File: config.mk
export PLATFORM = asap7
export DESIGN_NAME = matmul_result_collector
export DESIGN_NICKNAME = d
export VERILOG_FILES = /design/src/rtl/matmul_pkg.sv /design/src/rtl/result_fifo.sv /design/src/rtl/matmul_result_collector.sv
export SDC_FILE = /design/constraint.sdc
export NUM_CORES = 1
export LEC_CHECK = 0
export ABC_CLOCK_PERIOD_IN_PS = 270
export BUFFER_PORTS_ARGS = -buffer_cell BUFx2_ASAP7_75t_R
export CORE_UTILIZATION = 45
export CORNER = TC
export CTS_CLUSTER_SIZE = 30
export DETAILED_ROUTE_END_ITERATION = 8
export GPL_ROUTABILITY_DRIVEN = 0
export PLACE_DENSITY_LB_ADDON = 0.3
export SKIP_CTS_REPAIR_TIMING = 1
export SYNTH_ARGS = -nofsm -noshare
export SYNTH_HDL_FRONTEND = slang
export SYNTH_SLANG_ARGS = --single-unit
File: constraint.sdc
# times in ps, capacitances in fF
create_clock -name clk -period 270 [get_ports clk]
set_input_delay 13.5 -clock clk [delete_from_list [all_inputs] [get_ports clk]]
set_output_delay 13.5 -clock clk [all_outputs]
set_load 5 [all_outputs]
File: src/rtl/matmul_pkg.sv
// Shared types, constants and beat-decode helpers for the matmul result collector.
package matmul_pkg;

    typedef enum logic [1:0] {
        CAP_IDLE,
        CAP_GOT_B1,
        CAP_COMMIT,
        CAP_WAIT_LOW
    } cap_state_e;

    localparam logic [7:0] BEAT_OE_ON = 8'hFF;
    localparam int         ELEM_W     = 8;
    localparam int         MAT_W      = 4 * ELEM_W;

    // The tile splits each element across the two pins: high nibble on uio, low nibble on uo.
    function automatic logic [ELEM_W-1:0] decode_hi(input logic [7:0] uo, input logic [7:0] uio);
        return {uio[7:4], uo[7:4]};
    endfunction

    function automatic logic [ELEM_W-1:0] decode_lo(input logic [7:0] uo, input logic [7:0] uio);
        return {uio[3:0], uo[3:0]};
    endfunction

endpackage

File: src/rtl/result_fifo.sv
// Small FIFO of whole result matrices; push is ignored when full, pop when empty.
module result_fifo #(
    parameter int  WIDTH = 32,
    parameter int  DEPTH = 2,
    localparam int CW    = $clog2(DEPTH + 1)
) (
    input  logic             clk,
    input  logic             rst_n,
    input  logic             push,
    input  logic [WIDTH-1:0] push_data,
    input  logic             pop,
    output logic [WIDTH-1:0] pop_data,
    output logic             full,
    output logic             empty,
    output logic [CW-1:0]    count
);

    localparam int PTR_W = (DEPTH > 1) ? $clog2(DEPTH) : 1;

    logic [WIDTH-1:0] mem_q [DEPTH];
    logic [PTR_W-1:0] wr_ptr_q;
    logic [PTR_W-1:0] rd_ptr_q;
    logic [CW-1:0]    count_q;
    logic             push_en;
    logic             pop_en;

    function automatic logic [PTR_W-1:0] ptr_inc(input logic [PTR_W-1:0] p);
        return (p == PTR_W'(DEPTH - 1)) ? '0 : p + PTR_W'(1);
    endfunction

    assign full     = (count_q == CW'(DEPTH));
    assign empty    = (count_q == '0);
    assign push_en  = push && !full;
    assign pop_en   = pop && !empty;
    assign pop_data = mem_q[rd_ptr_q];
    assign count    = count_q;

    // NOTE: storage is not reset; occupancy is governed by count_q, so stale words are never read as valid.
    always_ff @(posedge clk) begin
        if (push_en) begin
            mem_q[wr_ptr_q] <= push_data;
        end
    end

    // NOTE: sequential state uses non-blocking assignments so every register samples pre-edge values.
    always_ff @(posedge clk or negedge rst_n) begin
        if (!rst_n) begin
            wr_ptr_q <= '0;
            rd_ptr_q <= '0;
            count_q  <= '0;
        end else begin
            if (push_en) wr_ptr_q <= ptr_inc(wr_ptr_q);
            if (pop_en)  rd_ptr_q <= ptr_inc(rd_ptr_q);
            if (push_en && !pop_en) begin
                count_q <= count_q + CW'(1);
            end else if (!push_en && pop_en) begin
                count_q <= count_q - CW'(1);
            end
        end
    end

endmodule

File: src/rtl/matmul_result_collector.sv
// Snoops the 2x2 systolic tile outputs, rebuilds result matrices from two beats,
// queues them and streams elements out over valid/ready with error status.
module matmul_result_collector
    import matmul_pkg::*;
#(
    parameter int DEPTH = 2,
    parameter int CNT_W = 8
) (
    input  logic                       clk,
    input  logic                       rst_n,
    input  logic [7:0]                 in_uo,
    input  logic [7:0]                 in_uio,
    input  logic [7:0]                 in_oe,
    output logic                       res_valid,
    input  logic                       res_ready,
    output logic [ELEM_W-1:0]          res_data,
    output logic [1:0]                 res_idx,
    output logic                       res_last,
    output logic [$clog2(DEPTH+1)-1:0] fifo_count,
    output logic                       proto_err,
    output logic [CNT_W-1:0]           drop_cnt,
    input  logic                       clr_err
);

    logic [7:0]              uo_q, uio_q;
    logic                    beat_q;
    cap_state_e              state_q, state_d;
    logic [2*ELEM_W-1:0]     b1_q, b1_d, b2_q, b2_d;
    logic [2*ELEM_W-1:0]     beat_word;
    logic                    perr_q, perr_d;
    logic [CNT_W-1:0]        drop_q, drop_d;
    logic [1:0]              elem_q, elem_d;
    logic                    push, pop, err_evt, drop_evt, xfer;
    logic                    fifo_full, fifo_empty;
    logic [MAT_W-1:0]        head_mat;
    logic [3:0][ELEM_W-1:0]  head;

    assign beat_word = {decode_hi(uo_q, uio_q), decode_lo(uo_q, uio_q)};

    always_ff @(posedge clk or negedge rst_n) begin
        if (!rst_n) begin
            uo_q    <= '0;
            uio_q   <= '0;
            beat_q  <= 1'b0;
            state_q <= CAP_IDLE;
            b1_q    <= '0;
            b2_q    <= '0;
            perr_q  <= 1'b0;
            drop_q  <= '0;
            elem_q  <= '0;
        end else begin
            uo_q    <= in_uo;
            uio_q   <= in_uio;
            beat_q  <= (in_oe == BEAT_OE_ON);
            state_q <= state_d;
            b1_q    <= b1_d;
            b2_q    <= b2_d;
            perr_q  <= perr_d;
            drop_q  <= drop_d;
            elem_q  <= elem_d;
        end
    end

    // NOTE: every signal gets a default before the case so no path can infer a latch.
    always_comb begin
        state_d  = state_q;
        b1_d     = b1_q;
        b2_d     = b2_q;
        push     = 1'b0;
        drop_evt = 1'b0;
        err_evt  = 1'b0;
        case (state_q)
            CAP_IDLE: begin
                if (beat_q) begin
                    b1_d    = beat_word;
                    state_d = CAP_GOT_B1;
                end
            end
            CAP_GOT_B1: begin
                if (beat_q) begin
                    b2_d    = beat_word;
                    state_d = CAP_COMMIT;
                end else begin
                    err_evt = 1'b1;
                    state_d = CAP_IDLE;
                end
            end
            CAP_COMMIT: begin
                // Room is judged on the occupancy seen now; a same-cycle pop does not help.
                if (!fifo_full) push     = 1'b1;
                else            drop_evt = 1'b1;
                if (beat_q) begin
                    err_evt = 1'b1;
                    state_d = CAP_WAIT_LOW;
                end else begin
                    state_d = CAP_IDLE;
                end
            end
            CAP_WAIT_LOW: begin
                if (!beat_q) state_d = CAP_IDLE;
            end
            default: state_d = CAP_IDLE;
        endcase
    end

    // A new event in the same cycle as clr_err wins over the clear.
    always_comb begin
        perr_d = clr_err ? 1'b0 : perr_q;
        if (err_evt) perr_d = 1'b1;
        drop_d = clr_err ? '0 : drop_q;
        if (drop_evt && (drop_d != '1)) drop_d = drop_d + CNT_W'(1);
        xfer   = res_valid && res_ready;
        elem_d = xfer ? elem_q + 2'd1 : elem_q;
        pop    = xfer && (elem_q == 2'd3);
    end

    result_fifo #(
        .WIDTH (MAT_W),
        .DEPTH (DEPTH)
    ) u_fifo (
        .clk       (clk),
        .rst_n     (rst_n),
        .push      (push),
        .push_data ({b1_q, b2_q}),
        .pop       (pop),
        .pop_data  (head_mat),
        .full      (fifo_full),
        .empty     (fifo_empty),
        .count     (fifo_count)
    );

    assign head      = head_mat;
    assign res_valid = !fifo_empty;
    assign res_data  = res_valid ? head[2'd3 - elem_q] : '0;
    assign res_idx   = elem_q;
    assign res_last  = res_valid && (elem_q == 2'd3);
    assign proto_err = perr_q;
    assign drop_cnt  = drop_q;

endmodule

File: asap7_excerpts/config.mk
# Some lines of asap7/config.mk
# A value set with ?= is a default, which the design's own settings replace.
export DONT_USE_CELLS          = *x1p*_ASAP7* *xp*_ASAP7*
export DONT_USE_CELLS          += SDF* ICG*
export IO_PLACER_H             ?= M4
export IO_PLACER_V             ?= M5
export PLACE_DENSITY ?= 0.60
export MIN_ROUTING_LAYER       ?= M2
export MIN_CLK_ROUTING_LAYER   ?= M4
export MAX_ROUTING_LAYER       ?= M7
File: asap7_excerpts/tech.lef
# Some lines of asap7/lef/asap7_tech_1x_201209.lef
LAYER M2
  TYPE ROUTING ;
  DIRECTION HORIZONTAL ;
  WIDTH 0.018 ;
  PITCH 0.045 0.036 ;
END M2
LAYER M3
  TYPE ROUTING ;
  DIRECTION VERTICAL ;
  PITCH 0.036 ;
  WIDTH 0.018 ;
END M3
LAYER M4
  TYPE ROUTING ;
  DIRECTION HORIZONTAL ;
  PITCH 0.048 ;
  WIDTH 0.024 ;
END M4
LAYER M5
  TYPE ROUTING ;
  DIRECTION VERTICAL ;
  PITCH 0.048 ;
  WIDTH 0.024 ;
END M5
LAYER M6
  TYPE ROUTING ;
  DIRECTION HORIZONTAL ;
  PITCH 0.064 ;
  WIDTH 0.032 ;
END M6
LAYER M7
  TYPE ROUTING ;
  DIRECTION VERTICAL ;
  PITCH 0.064 ;
  WIDTH 0.032 ;
  TYPE ROUTING ;
  DIRECTION VERTICAL ;
END M7
# Some lines of asap7/lef/asap7sc7p5t_28_R_1x_220121a.lef
SITE asap7sc7p5t
  CLASS CORE ;
  SIZE 0.054 BY 0.270 ;
END asap7sc7p5t
File: asap7_excerpts/setRC.tcl
# Some lines of asap7/setRC.tcl
# kohm/um and fF/um, for estimates until the routed wires are extracted.
set_layer_rc -layer M2 -resistance 4.62311E-02 -capacitance 1.84542E-01
set_layer_rc -layer M3 -resistance 3.63251E-02 -capacitance 1.53955E-01
set_layer_rc -layer M4 -resistance 2.03083E-02 -capacitance 1.89434E-01
set_layer_rc -layer M5 -resistance 1.93005E-02 -capacitance 1.71593E-01
set_layer_rc -layer M6 -resistance 1.18619E-02 -capacitance 1.76146E-01
set_layer_rc -layer M7 -resistance 1.25311E-02 -capacitance 1.47030E-01
set_wire_rc -signal -resistance 3.23151E-02 -capacitance 1.73323E-01
set_wire_rc -clock -resistance 5.13971E-02 -capacitance 1.44549E-01
File: asap7_excerpts/cells.lib
/* Excerpt of the cell library that the flow read, with its values unchanged. It holds, for a
   selection of cell families, the type with the most instances after synthesis (run 1). Some cells
   of the worst setup path after layout (run 1) are included. Some of that path's arcs have their
   delay table, in full. All files have the units and conditions of the first. Other cells,
   attributes and tables are omitted. */
/* asap7/lib/NLDM/asap7sc7p5t_AO_RVT_TT_nldm_211120.lib.gz */
library (asap7sc7p5t_AO_RVT_TT_nldm_211120) {
  delay_model : table_lookup;
  capacitive_load_unit (1,ff);
  leakage_power_unit : "1pW";
  time_unit : "1ps";
  voltage_unit : "1V";
  nom_temperature : 25;
  nom_voltage : 0.7;
  operating_conditions (PVT_0P7V_25C) {
    process : 1;
    temperature : 25;
    voltage : 0.7;
  }
  cell (AOI21x1_ASAP7_75t_R) {
    area : 0.11664;
    leakage_power () {
      value : 126.959;
    }
    pin (Y) {
      direction : output;
      function : "(!A1 * !B) + (!A2 * !B)";
      max_capacitance : 23.04;
    }
    pin (A1) {
      direction : input;
      capacitance : 1.11252;
    }
    pin (A2) {
      direction : input;
      capacitance : 0.963289;
    }
    pin (B) {
      direction : input;
      capacitance : 1.13437;
    }
  }
}
/* asap7/lib/NLDM/asap7sc7p5t_INVBUF_RVT_TT_nldm_220122.lib.gz */
library (asap7sc7p5t_INVBUF_RVT_TT_nldm_211120) {
  lu_table_template (delay_template_7x7_x1) {
    variable_1 : input_net_transition;
    variable_2 : total_output_net_capacitance;
  }
  cell (BUFx3_ASAP7_75t_R) {
    area : 0.08748;
    pin (Y) {
      direction : output;
      function : "A";
      max_capacitance : 92.16;
      timing () {
        related_pin : "A";
        timing_sense : positive_unate;
        timing_type : combinational;
        cell_fall (delay_template_7x7_x1) {
          index_1 ("5, 10, 20, 40, 80, 160, 320");
          index_2 ("1.44, 2.88, 5.76, 11.52, 23.04, 46.08, 92.16");
          values ( \
            "16.6395, 18.8667, 22.6254, 29.2754, 41.9648, 67.0208, 116.975", \
            "18.3329, 20.5664, 24.3236, 30.9962, 43.6936, 68.7655, 118.733", \
            "22.0225, 24.2364, 27.9728, 34.4761, 47.1618, 72.2073, 122.171", \
            "28.2286, 30.5576, 34.4179, 41.1153, 53.6814, 78.6843, 128.637", \
            "36.802, 39.3076, 43.3931, 50.3196, 63.009, 88.0221, 137.98", \
            "48.5232, 51.374, 55.7983, 62.9923, 75.8811, 100.929, 150.946", \
            "64.3952, 67.6884, 72.6856, 80.5673, 93.6845, 118.575, 168.232" \
          );
        }
      }
    }
    pin (A) {
      direction : input;
      capacitance : 0.62959;
    }
  }
}
/* asap7/lib/NLDM/asap7sc7p5t_SEQ_RVT_TT_nldm_220123.lib */
library (asap7sc7p5t_SEQ_RVT_TT_nldm_220123) {
  cell (DFFASRHQNx1_ASAP7_75t_R) {
    area : 0.37908;
    leakage_power () {
      value : 288.555;
    }
    pin (QN) {
      direction : output;
      function : "IQN";
      max_capacitance : 46.08;
    }
    pin (CLK) {
      direction : input;
      capacitance : 0.462899;
    }
    pin (D) {
      direction : input;
      capacitance : 0.561679;
    }
    pin (RESETN) {
      direction : input;
      capacitance : 0.73979;
    }
    pin (SETN) {
      direction : input;
      capacitance : 1.07945;
    }
    ff (IQN,IQNN) {
      clear : "!SETN";
      clocked_on : "CLK";
      next_state : "!D";
      preset : "!RESETN";
    }
  }
}
/* asap7/lib/NLDM/asap7sc7p5t_SIMPLE_RVT_TT_nldm_211120.lib.gz */
library (asap7sc7p5t_SIMPLE_RVT_TT_nldm_211120) {
  lu_table_template (delay_template_7x7_x1) {
    variable_1 : input_net_transition;
    variable_2 : total_output_net_capacitance;
  }
  cell (AND3x1_ASAP7_75t_R) {
    area : 0.08748;
    leakage_power () {
      value : 100.76;
    }
    pin (Y) {
      direction : output;
      function : "(A * B * C)";
      max_capacitance : 46.08;
      timing () {
        related_pin : "C";
        timing_sense : positive_unate;
        timing_type : combinational;
        cell_fall (delay_template_7x7_x1) {
          index_1 ("5, 10, 20, 40, 80, 160, 320");
          index_2 ("0.72, 1.44, 2.88, 5.76, 11.52, 23.04, 46.08");
          values ( \
            "15.2217, 17.9227, 22.8361, 32.3047, 51.0386, 88.4037, 163.031", \
            "17.0598, 19.7513, 24.6789, 34.1354, 52.8242, 90.1979, 164.866", \
            "20.4921, 23.1757, 28.1149, 37.596, 56.3429, 93.7186, 168.351", \
            "25.9776, 28.7748, 33.8401, 43.3522, 62.1222, 99.5001, 174.129", \
            "33.5416, 36.483, 41.5734, 51.1135, 69.9449, 107.366, 182.001", \
            "43.6568, 46.8735, 52.1871, 61.8455, 80.6515, 118.115, 192.813", \
            "57.1916, 60.8755, 66.6782, 76.5294, 95.3139, 132.64, 207.373" \
          );
        }
      }
    }
    pin (A) {
      direction : input;
      capacitance : 0.589755;
    }
    pin (B) {
      direction : input;
      capacitance : 0.553015;
    }
    pin (C) {
      direction : input;
      capacitance : 0.55229;
    }
  }
  cell (NAND2x1_ASAP7_75t_R) {
    area : 0.08748;
    pin (Y) {
      direction : output;
      function : "(!A) + (!B)";
      max_capacitance : 46.08;
      timing () {
        related_pin : "A";
        timing_sense : negative_unate;
        timing_type : combinational;
        cell_fall (delay_template_7x7_x1) {
          index_1 ("5, 10, 20, 40, 80, 160, 320");
          index_2 ("0.72, 1.44, 2.88, 5.76, 11.52, 23.04, 46.08");
          values ( \
            "7.47976, 9.5856, 13.7298, 21.9732, 38.4309, 71.3278, 137.124", \
            "8.81233, 10.9406, 15.108, 23.3538, 39.8414, 72.7334, 138.525", \
            "10.6367, 13.1409, 17.5877, 25.8649, 42.3261, 75.2554, 141.041", \
            "13.2224, 16.3091, 21.5071, 30.6774, 47.2905, 80.2345, 145.816", \
            "16.2852, 20.5129, 27.1652, 38.1793, 56.6533, 89.7456, 155.222", \
            "19.0939, 25.0875, 34.4201, 48.9438, 71.4605, 108.493, 174.931", \
            "19.7212, 28.5903, 42.0332, 62.3251, 92.2146, 137.981, 212.166" \
          );
        }
      }
    }
    pin (A) {
      direction : input;
      capacitance : 0.990183;
    }
    pin (B) {
      direction : input;
      capacitance : 0.990331;
    }
  }
}
Cells and area after synthesis (run 1), for the excerpt's cell types
instances and area
  cell type                      count  area (sq um)
  AOI21x1                        98     11.431
  DFFASRHQNx1                    66     25.019
  AND3x1                         46     4.024
  NAND2x1                        34     2.974
  BUFx3                          8      0.700
  types not in the excerpt (30)  312    41.218
  all cells                      564    85.366

Worst setup path after layout (run 1), arc by arc
With extracted wires. A load is pins plus wire; the timer also models wire resistance, so a delay can differ from the table's value at that load.

launch
  path kind = register to output
  clock arrival at the launching flip-flop = 81.7 ps

arc by arc
  cell type    arc        edge in and out  input wire delay (ps)  slew at the input (ps)  load (fF)  arc delay (ps)
  DFFASRHQNx1  CLK to QN  rise to rise     0.0                    13.7                    2.55       65.9
  BUFx10       A to Y     rise to rise     0.2                    36.9                    33.38      41.1
  NAND2x1      A to Y     rise to fall     5.4                    43.2                    0.45       12.3
  OA211x2      B to Y     fall to fall     0.0                    11.8                    0.82       35.7
  OR3x1        C to Y     fall to fall     0.1                    13.2                    0.60       29.1
  AND3x1       C to Y     fall to fall     0.0                    11.3                    1.19       19.2
  BUFx3        A to Y     fall to fall     0.2                    11.6                    5.24       24.0

end of the path
  data arrival time = 315.5 ps
  required time = 256.5 ps
  setup slack = -59.0 ps

==> metrics.csv, run 1 <==
stage;metric;value;unit
worst_setup_path;required;257;ps
cts;clock_latency;83;ps
worst_setup_path;critical_path.startpoint_type;flop;
global_route;grt_overflow_total;0;
worst_setup_path;timing.critical_path.cells;BUFx10, NAND2x1, OA211x2, OR3x1, AND3x1, BUFx3;
worst_setup_path;criticalPathCategory;flop to output port;
synthesis;avgSynthCellArea;0.151;um^2
timing;rsz0062_at_grt;yes;
worst_setup_path;cpMaxStageDelayCell;DFFASRHQNx1;
floorplanning;start_util;46.1;%
power;leakagePower;101;nW
floorplanning;row_count;50;
drt;drt-initial-drc-count;119;
synthesis;ys_seq_area_share;51.2;%
cells_and_area;seq_area;43.7;um^2
cells_and_area;nets;817;
power;p_total;1.13;mW
timing;min_period_over_period;122;%
cells_and_area;finalInstanceArea;107;um^2
worst_setup_path;worstRegToRegCells;5;
power;power_density;10500;nW/um^2
global_route;grt_usage;8.12;%
power;vdd_drop_max;0.00336;V
cells_and_area;fin_util;57.9;%
global_route;grt_pass1_wl;2.55;mm
cts;clk_pin_slew;14;ps
timing;max_freq;3040;MHz
synthesis;synth_seq_cells;130;
cts;cts_buffer_depth;2;
drt;drc;0;
cts;root_buffer;BUFx4;
cells_and_area;final_cell_mix;BUFx2 (146), AOI21x1 (98), DFFASRHQNx1 (66), TIEHIx1 (66), DFFHQNx1 (64);
worst_setup_path;r2r-end;drop_cnt[6];
cells_and_area;final_common_cell;BUFx2;
timing;setup_tns;-447;ps
timing;hold_violations;0;
global_route;grt_max_degree;40;
worst_setup_path;crit_arrival;315;ps
floorplanning;fp.dieArea;249;um^2
cells_and_area;num_antenna_cells;0;
timing;finClkSkew;5.18;ps
global_route;grt_pass1_vias;4978;
floorplanning;boundaryPins;51;
synthesis;syn-cell-area;85.4;um^2
floorplanning;die_y;15.8;um
timing;fin_crit;329;ps
drt;via_count;5908;
timing;final_max_slew_viol_count;0;
drt;ant_nets;0;
cells_and_area;fillers;965;
placed_design;dp.cells;763;
cts;cts_tree;built;
timing;max_slew_margin;62.3;%
drt;wirelength;1.69;mm
run_status;violations;setup timing;
timing;hold_ws;14.8;ps
timing;final-setup-viol-count;8;
worst_setup_path;critPathMaxStageDelay;66;ps
synthesis;ys_types;35;
timing;worst_pin_slew;121;ps
job;maxCapViolations;0;
worst_hold_path;hp-class;input port to asynchronous set/reset pin;
worst_setup_path;worstReg2RegStart;u_fifo.count[0];
cts;numCtsBuffers;17;
timing;fin_ws;-59.0;ps
placed_design;postPlaceCellArea;93.9;um^2
worst_setup_path;end_kind;output port;
cts;htreeDepth;4;
floorplanning;core_region_area;185;um^2
worst_setup_path;crit_path_max_fanout;39;
placed_design;place_hpwl;1.14;mm
cts;cts_num_sinks;130;
synthesis;synth_cells;564;
drt;wl_per_cell;1.88;um
placed_design;port_buffers;50;
floorplanning;die_w;15.8;um
drt;dr.pass1.iters;4;
worst_setup_path;crit_start;u_fifo.rd_ptr_q;
placed_design;place_ws;13.5;ps
cells_and_area;stdcell_count;901;
synthesis;yosys_warnings;1;
cells_and_area;syn2layout_area_growth;25.6;%
run_status;status;finished, violations left;
worst_setup_path;reg2reg_slack;7;ps
cells_and_area;multi_input_area;36.0;um^2
cells_and_area;drive_gt1_share;41.9;%
drt;vias_per_cell;6.56;
cells by family after synthesis:
| group | after synthesis | share of synthesized area (%) |
|---|---|---|
| AO/OA/AOI/OAI | 176 | 23.5 |
| AND/OR/NAND/NOR | 159 | 16.9 |
| flip-flops | 130 | 51.2 |
| buffers and inverters | 90 | 6.81 |
| XOR/XNOR | 8 | 1.55 |
| other | 1 | 0.0512 |
cells in the mapped netlist:
library cell   n  area (um^2)
NAND2x1       34         2.97
BUFx2         24         1.75
AND3x1        46         4.02
AND4x1         2        0.204
AO22x1         1        0.131
DFFASRHQNx1   66         25.0
INVx5          1        0.102
OR5x1          5        0.583
XNOR2x2        5        0.802
OR4x1          3        0.306
INVx3          3        0.219
INVx1         45         1.97
NOR3x1         1        0.160
AND2x2        33         2.89
AO21x1         3        0.262
AND5x1         1        0.117
XNOR2x1        3        0.525
INVx2          1       0.0583
AOI21x1       98         11.4
NAND2x2        1        0.146
BUFx4f         5        0.583
OR4x2          1        0.117
OAI21x1        3        0.350
NOR2x2         2        0.292
OR3x1         21         1.84
OR2x2          4        0.350
AO211x2        1        0.233
TIEHIx1        1       0.0437
BUFx6f         3        0.437
OA21x2        35         3.57
BUFx3          8        0.700
OA211x2       34         3.97
DFFHQNx1      64         18.7
AO32x1         1        0.117
NOR2x1         5        0.437
state kept, by name (all words and copies together), names as in the netlist, 2 cells and up:
signal	flops
res_idx	2
b1_q	16
u_fifo.count	2
uo_q	8
b2_q	16
drop_cnt	8
state_q	2
u_fifo.mem_q	64
uio_q	8
final cells by class:
type	count	area share [%]
flip-flops and latches	130	40.7
multi-input cells	343	33.6
repair buffers	181	13.4
clock buffers	28	4.42
well taps	100	2.72
tie cells	66	2.69
inverters	50	2.20
clock inverters	3	0.204
power by group:
group | leakage (nW) | switching, mW | total [mW] | internal [mW]
Sequential | 23.8 | 0.0162 | 0.502 | 0.486
Clock | 6.97 | 0.220 | 0.567 | 0.347
Combinational | 69.8 | 0.0264 | 0.0581 | 0.0316
worst max-delay path: cells and delay by family (launching register included):
| family | cells | cell delay, ps |
|---|---|---|
| flops | 1 | 66 |
| buf+inv | 2 | 65 |
| simple gates | 3 | 61 |
| compound gates | 1 | 36 |
layer usage:
layer	wire (um)	part of all wire, %	GRT usage [%]	vias to the layer above
M7	0	0	0	-
M3	809	48	14.3	262
M1	-	-	-	2301
M4	143	8.5	2.89	31
M6	0	0	0	0
M2	708	42	20.6	3314
M5	31	1.8	2.41	0
worst max path at each step:
stage                     cells after the start     endpoint
after CTS                                     4  res_data[2]
after global routing                          6  res_data[0]
after detailed placement                      4  drop_cnt[6]
after floorplan                               4  drop_cnt[6]
after global placement                        4  drop_cnt[6]
final                                         6  res_data[0]
No activity file was read; power rests on OpenSTA's default activity.
==> run 2, diff against run 1 <==
- CAP_MARGIN: not set -> 20
- CORE_MARGIN: not set -> 1.2
==> run 2 against run 1 <==
Effect of this change:
- the run still ends with setup timing unresolved
- total power is 0.76% higher
- first-iteration DRC count increased by 16%
- register-to-register slack improved by 7 ps
- sequential power is essentially flat
- clock power is 2% higher
- worst hold slack got worse by 9.3 ps
- worst setup slack worse by 16 ps
- clock-buffer cell count down 4
==> metrics.csv, run 2 (same netlist as run 1, synthesis figures left out) <==
stage;metric;value;unit
run_status;status;finished, violations left;
run_status;violations;setup timing;
power;combPwrFrac;5.1;%
global_route;grt_pass1_vias;4957;
cells_and_area;syn2layout_area_growth;27.4;%
floorplanning;boundaryPins;51;
floorplanning;fp.dieArea;262;um^2
cells_and_area;largest_reg_flops;64;
cts;htreeDepth;4;
worst_setup_path;crit_path_max_fanout;16;
drt;vias_per_cell;6.53;
cells_and_area;num_antenna_cells;0;
drt;drt-initial-drc-count;138;
cells_and_area;fin_util;58.7;%
floorplanning;start_util;46.1;%
global_route;grt_max_degree;66;
cells_and_area;finalInstanceArea;109;um^2
power;vdd_drop_max;0.00384;V
power;power_frac_clock;50.7;%
timing;finClkSkew;5.09;ps
cts;numCtsBuffers;17;
worst_setup_path;end_kind;output port;
worst_setup_path;criticalPathCategory;flop to output port;
cells_and_area;drive_gt1_share;43.3;%
power;power_density;10400;nW/um^2
cells_and_area;nets;818;
power;switching_share;24.0;%
drt;drc;0;
timing;min_period_over_period;128;%
timing;fin_ws;-74.8;ps
timing;hold_ws;5.44;ps
timing;max_slew_margin;60.3;%
worst_setup_path;critical_path.startpoint_type;flop;
drt;ant_nets;0;
cts;clock_latency;83;ps
cells_and_area;final_common_cell;BUFx2;
power;leakagePower;104;nW
job;maxCapViolations;0;
floorplanning;die_w;16.2;um
power;p_total;1.14;mW
timing;final_max_slew_viol_count;0;
timing;max_freq;2900;MHz
timing;setup_tns;-569;ps
placed_design;postPlaceCellArea;93.7;um^2
drt;wl_per_cell;1.88;um
floorplanning;row_count;50;
global_route;grt_overflow_total;0;
power;intPower;863;uW
cts;cts_buffer_depth;2;
timing;worst_pin_slew;127;ps
worst_setup_path;crit_arrival;331;ps
timing;final-setup-viol-count;8;
global_route;grt_pass1_wl;2.53;mm
cts;root_buffer;BUFx4;
power;p_sw;272;uW
cells_and_area;top_register;u_fifo.mem_q;
cts;cts_tree;built;
worst_setup_path;required;257;ps
drt;via_count;5899;
cts;cts_num_sinks;130;
drt;wirelength;1.70;mm
drt;dr.pass1.iters;4;
placed_design;port_buffers;50;
timing;hold_violations;0;
cells_and_area;largestRegisters;u_fifo.mem_q: 64 flops, b1_q: 16 flops, b2_q: 16 flops;
floorplanning;core_region_area;185;um^2
cells_and_area;final_cell_mix;BUFx2 (142), AOI21x1 (98), DFFASRHQNx1 (66), TIEHIx1 (66), DFFHQNx1 (64);
timing;fin_crit;345;ps
cts;clk_pin_slew;14;ps
floorplanning;die_y;16.2;um
global_route;grt_usage;7.51;%
placed_design;place_hpwl;1.08;mm
worst_hold_path;hp-class;input port to flop;
timing;rsz0062_at_grt;yes;
power;sequentialPowerShare;44.2;%
[run 2: cell count changes in the layout (fill, tap and decap cells not counted), sizes merged]
cell  delta
BUF      -3
INV      +5
[run 2: layout make-up]
| class | count | area (um^2) |
|---|---|---|
| flip-flops and latches | 130 | 43.7 |
| clock buffers | 24 | 4.51 |
| well taps | 100 | 2.92 |
| multi-input cells | 343 | 36.6 |
| clock inverters | 8 | 0.583 |
| fillers | 901 | 76.4 |
| repair buffers | 182 | 15.2 |
| tie cells | 66 | 2.89 |
| inverters | 50 | 2.35 |
[run 2: final timing paths]
| kind | startpoint | slack (ps) | cells past startpoint | to |
|---|---|---|---|---|
| max | u_fifo.rd_ptr_q | -75 | 7 | res_data[1] |
| min reg2reg | u_fifo.mem_q[0][11] | 54 | 1 | u_fifo.mem_q[0][11] |
| max in group asynchronous | rst_n | 218 | 5 | u_fifo.rd_ptr_q |
| min in group asynchronous | rst_n | 12 | 5 | drop_cnt[7] |
| min | in_oe[0] | 5 | 5 | beat_q |
| max reg2reg | u_fifo.count[0] | 13 | 5 | drop_cnt[6] |
[run 2: worst max-delay path, cell delays in order (launching register included)]
cell	delay, ps
DFFASRHQNx1	72
BUFx3	30
BUFx16f	24
NAND2x2	9
OA211x2	35
OR3x1	30
AND3x1	20
BUFx3	24
[run 2: power groups by stage]
stage / sequential [mW] / combinational (mW) / clock [mW]
global placement: 0.514 / 0.0324 / 0
global route: 0.502 / 0.0613 / 0.600
CTS: 0.502 / 0.0330 / 0.581
detailed placement: 0.514 / 0.0329 / 0
finish: 0.502 / 0.0575 / 0.576
floorplan: 0.510 / 0.0188 / 0
[run 2: stage by stage]
| step | std cells | setup slack, ps |
|---|---|---|
| final | 903 | -74.8 |
| after global routing | 903 | -87.2 |
| after CTS | 791 | -73.0 |
| after detailed placement | 759 | 17.0 |
| after global placement | 759 | 20.0 |
| after floorplan | 629 | 18.5 |
[run 2: layer usage]
| metal | track usage [%] | vias up | wire, um |
|---|---|---|---|
| M2 | 19.2 | 3284 | 732 |
| M3 | 13.2 | 280 | 808 |
| M5 | 2.23 | 0 | 30 |
| M1 | - | 2305 | - |
| M7 | 0 | - | 0 |
| M4 | 2.50 | 30 | 125 |
| M6 | 0 | 0 | 0 |
==> run 3, diff against run 2 <==
==> constraint.sdc (replaced) <==
# times in ps, capacitances in fF
create_clock -name clk -period 270 [get_ports clk]
set_input_delay 40.5 -clock clk [delete_from_list [all_inputs] [get_ports clk]]
set_output_delay 40.5 -clock clk [all_outputs]
set_load 5 [all_outputs]
==> run 3 against run 2 <==
Effect of this change:
- the flow still finishes with violations (setup timing)
- first-iteration DRC count increased by 1.4%
- clock power grew 2%
- routed wire length shrank 0.29%
- sequential cell count is the same
- worst hold slack gained 0.61 ps
- non-clock buffer count shrank 32
- total power is 0.27% higher
- critical path depth unchanged
- register-to-register slack improved by 2 ps
- core utilization decreased by 1.4 points
- sequential power about the same
- critical endpoint is now res_data[3]
==> metrics.csv, run 3 (same netlist as run 1, synthesis figures left out) <==
stage;metric;value;unit
power;combPwrFrac;4.3;%
cts;cts_num_sinks;130;
worst_setup_path;criticalPathCategory;flop to output port;
power;vdd_drop_max;0.00339;V
power;leakagePower;103;nW
drt;wl_per_cell;1.94;um
power;p_sw;282;uW
drt;drc;0;
job;maxCapViolations;0;
global_route;grt_max_degree;65;
worst_setup_path;worstRegToRegCells;7;
timing;final-setup-viol-count;10;
cells_and_area;final_common_cell;BUFx2;
cells_and_area;stdcell_count;871;
timing;max_freq;2770;MHz
timing;finClkSkew;5.11;ps
cells_and_area;largestRegisters;u_fifo.mem_q: 64 flops, b1_q: 16 flops, b2_q: 16 flops;
floorplanning;core_region_area;185;um^2
timing;hold_violations;0;
cts;root_buffer;BUFx4;
worst_setup_path;critPathMaxStageDelay;65;ps
worst_setup_path;end_kind;output port;
cells_and_area;nets;786;
worst_setup_path;crit_path_max_fanout;7;
run_status;violations;setup timing;
floorplanning;die_w;16.2;um
global_route;grt_pass1_vias;5333;
placed_design;place_hpwl;1.18;mm
floorplanning;boundaryPins;51;
worst_setup_path;cpMostUsedCell;BUFx6f;
power;power_frac_clock;51.7;%
cts;cts_buffer_depth;2;
cts;htreeDepth;4;
drt;dr.pass1.iters;4;
cts;cts_tree;built;
worst_setup_path;critical_path.startpoint_type;flop;
cells_and_area;drive_gt1_share;40.3;%
run_status;status;finished, violations left;
timing;fin_crit;361;ps
power;switching_share;24.8;%
timing;fin_ws;-91.0;ps
power;power_density;10700;nW/um^2
drt;wirelength;1.69;mm
worst_setup_path;cpMaxStageDelayCell;DFFASRHQNx1;
floorplanning;die_y;16.2;um
global_route;grt_usage;7.91;%
global_route;grt_overflow_total;0;
worst_hold_path;hp-class;input port to asynchronous set/reset pin;
worst_setup_path;reg2reg_slack;16;ps
placed_design;dp.cells;767;
cells_and_area;syn2layout_area_growth;24.4;%
worst_setup_path;required;230;ps
worst_setup_path;worstReg2RegStart;u_fifo.count[0];
cells_and_area;largest_reg_flops;64;
cts;clk_pin_slew;16;ps
drt;vias_per_cell;6.63;
floorplanning;fp.dieArea;262;um^2
timing;min_period_over_period;134;%
global_route;grt_pass1_wl;2.70;mm
drt;drt-initial-drc-count;140;
drt;ant_nets;0;
cells_and_area;fillers;967;
cells_and_area;seq_area;43.7;um^2
floorplanning;start_util;46.1;%
power;sequentialPowerShare;44.0;%
placed_design;port_buffers;50;
worst_setup_path;timing.critical_path.cells;BUFx6f, BUFx6f, NAND2x1, OA211x2, OR3x1, AND3x2, BUFx3;
worst_setup_path;r2r-end;u_fifo.count[1];
floorplanning;row_count;50;
power;intPower;856;uW
timing;rsz0062_at_grt;yes;
cells_and_area;multi_input_area;35.9;um^2
cells_and_area;top_register;u_fifo.mem_q;
timing;final_max_slew_viol_count;0;
worst_setup_path;crit_arrival;320;ps
cells_and_area;finalInstanceArea;106;um^2
timing;max_slew_margin;63.0;%
cts;clock_latency;83;ps
cells_and_area;final_cell_mix;BUFx2 (100), AOI21x1 (98), DFFASRHQNx1 (66), TIEHIx1 (66), DFFHQNx1 (64);
cts;numCtsBuffers;17;
cells_and_area;num_antenna_cells;0;
timing;worst_pin_slew;118;ps
drt;via_count;5774;
placed_design;postPlaceCellArea;94.7;um^2
run 3: cell count changes in the layout (fill, tap and decap cells not counted), moves of 7 or more:
cell,change
BUFx4f,-7
NAND2x2,-14
BUFx6f,+16
BUFx2,-42
NAND2x1,+14
AND3x1,-7
AND3x2,+7
run 3: layout make-up:
type | count | area share (%)
flip-flops and latches | 130 | 41.1
well taps | 100 | 2.75
clock inverters | 10 | 0.810
inverters | 50 | 2.24
clock buffers | 22 | 4.08
tie cells | 66 | 2.72
repair buffers | 150 | 12.4
multi-input cells | 343 | 33.8
run 3: critical path, delay by kind of cell, from the launching register on:
| family | cells | cell delay (ps) |
|---|---|---|
| buffers and inverters | 3 | 71 |
| AND/OR/NAND/NOR | 3 | 61 |
| flip-flops | 1 | 65 |
| AO/OA/AOI/OAI | 1 | 36 |
run 3: through the flow:
| step | power (mW) | setup WS [ps] | setup TNS (ps) | hold slack, ps | util [%] |
|---|---|---|---|---|---|
| after floorplan | 0.529 | 0.958 | 0 | 19.3 | - |
| after global placement | 0.547 | 1.71 | 0 | 46.1 | 51.2 |
| after detailed placement | 0.548 | -2.11 | -4.43 | 46.0 | 51.2 |
| after CTS | 1.13 | -92.4 | -817 | -44.2 | 54.0 |
| after global routing | 1.17 | -99.3 | -823 | 3.80 | 57.3 |
| final | 1.14 | -91.0 | -736 | 6.05 | 57.3 |
run 3: worst max-delay path by stage:
stage          depth (start not counted)          end       startpoint
5_1_grt                                7  res_data[2]  u_fifo.rd_ptr_q
2_1_floorplan                          5  res_data[0]       res_idx[0]
6_report                               7  res_data[3]  u_fifo.rd_ptr_q
3_3_place_gp                           7  res_data[5]  u_fifo.rd_ptr_q
3_5_place_dp                           7  res_data[5]  u_fifo.rd_ptr_q
4_1_cts                                7  res_data[5]  u_fifo.rd_ptr_q
run 3: power groups by stage:
| stage | sequential [mW] | combinational [mW] | clock [mW] |
|---|---|---|---|
| after floorplan | 0.510 | 0.0189 | 0 |
| after global placement | 0.513 | 0.0333 | 0 |
| after detailed placement | 0.514 | 0.0338 | 0 |
| after CTS | 0.501 | 0.0338 | 0.593 |
| after global routing | 0.502 | 0.0517 | 0.613 |
| final | 0.501 | 0.0484 | 0.589 |
run 3: layer usage:
metal | track usage [%] | wire length (um)
M2 | 20.0 | 729
M7 | 0 | 0
M4 | 2.87 | 144
M5 | 1.97 | 24
M3 | 14.2 | 795
M6 | 0 | 0
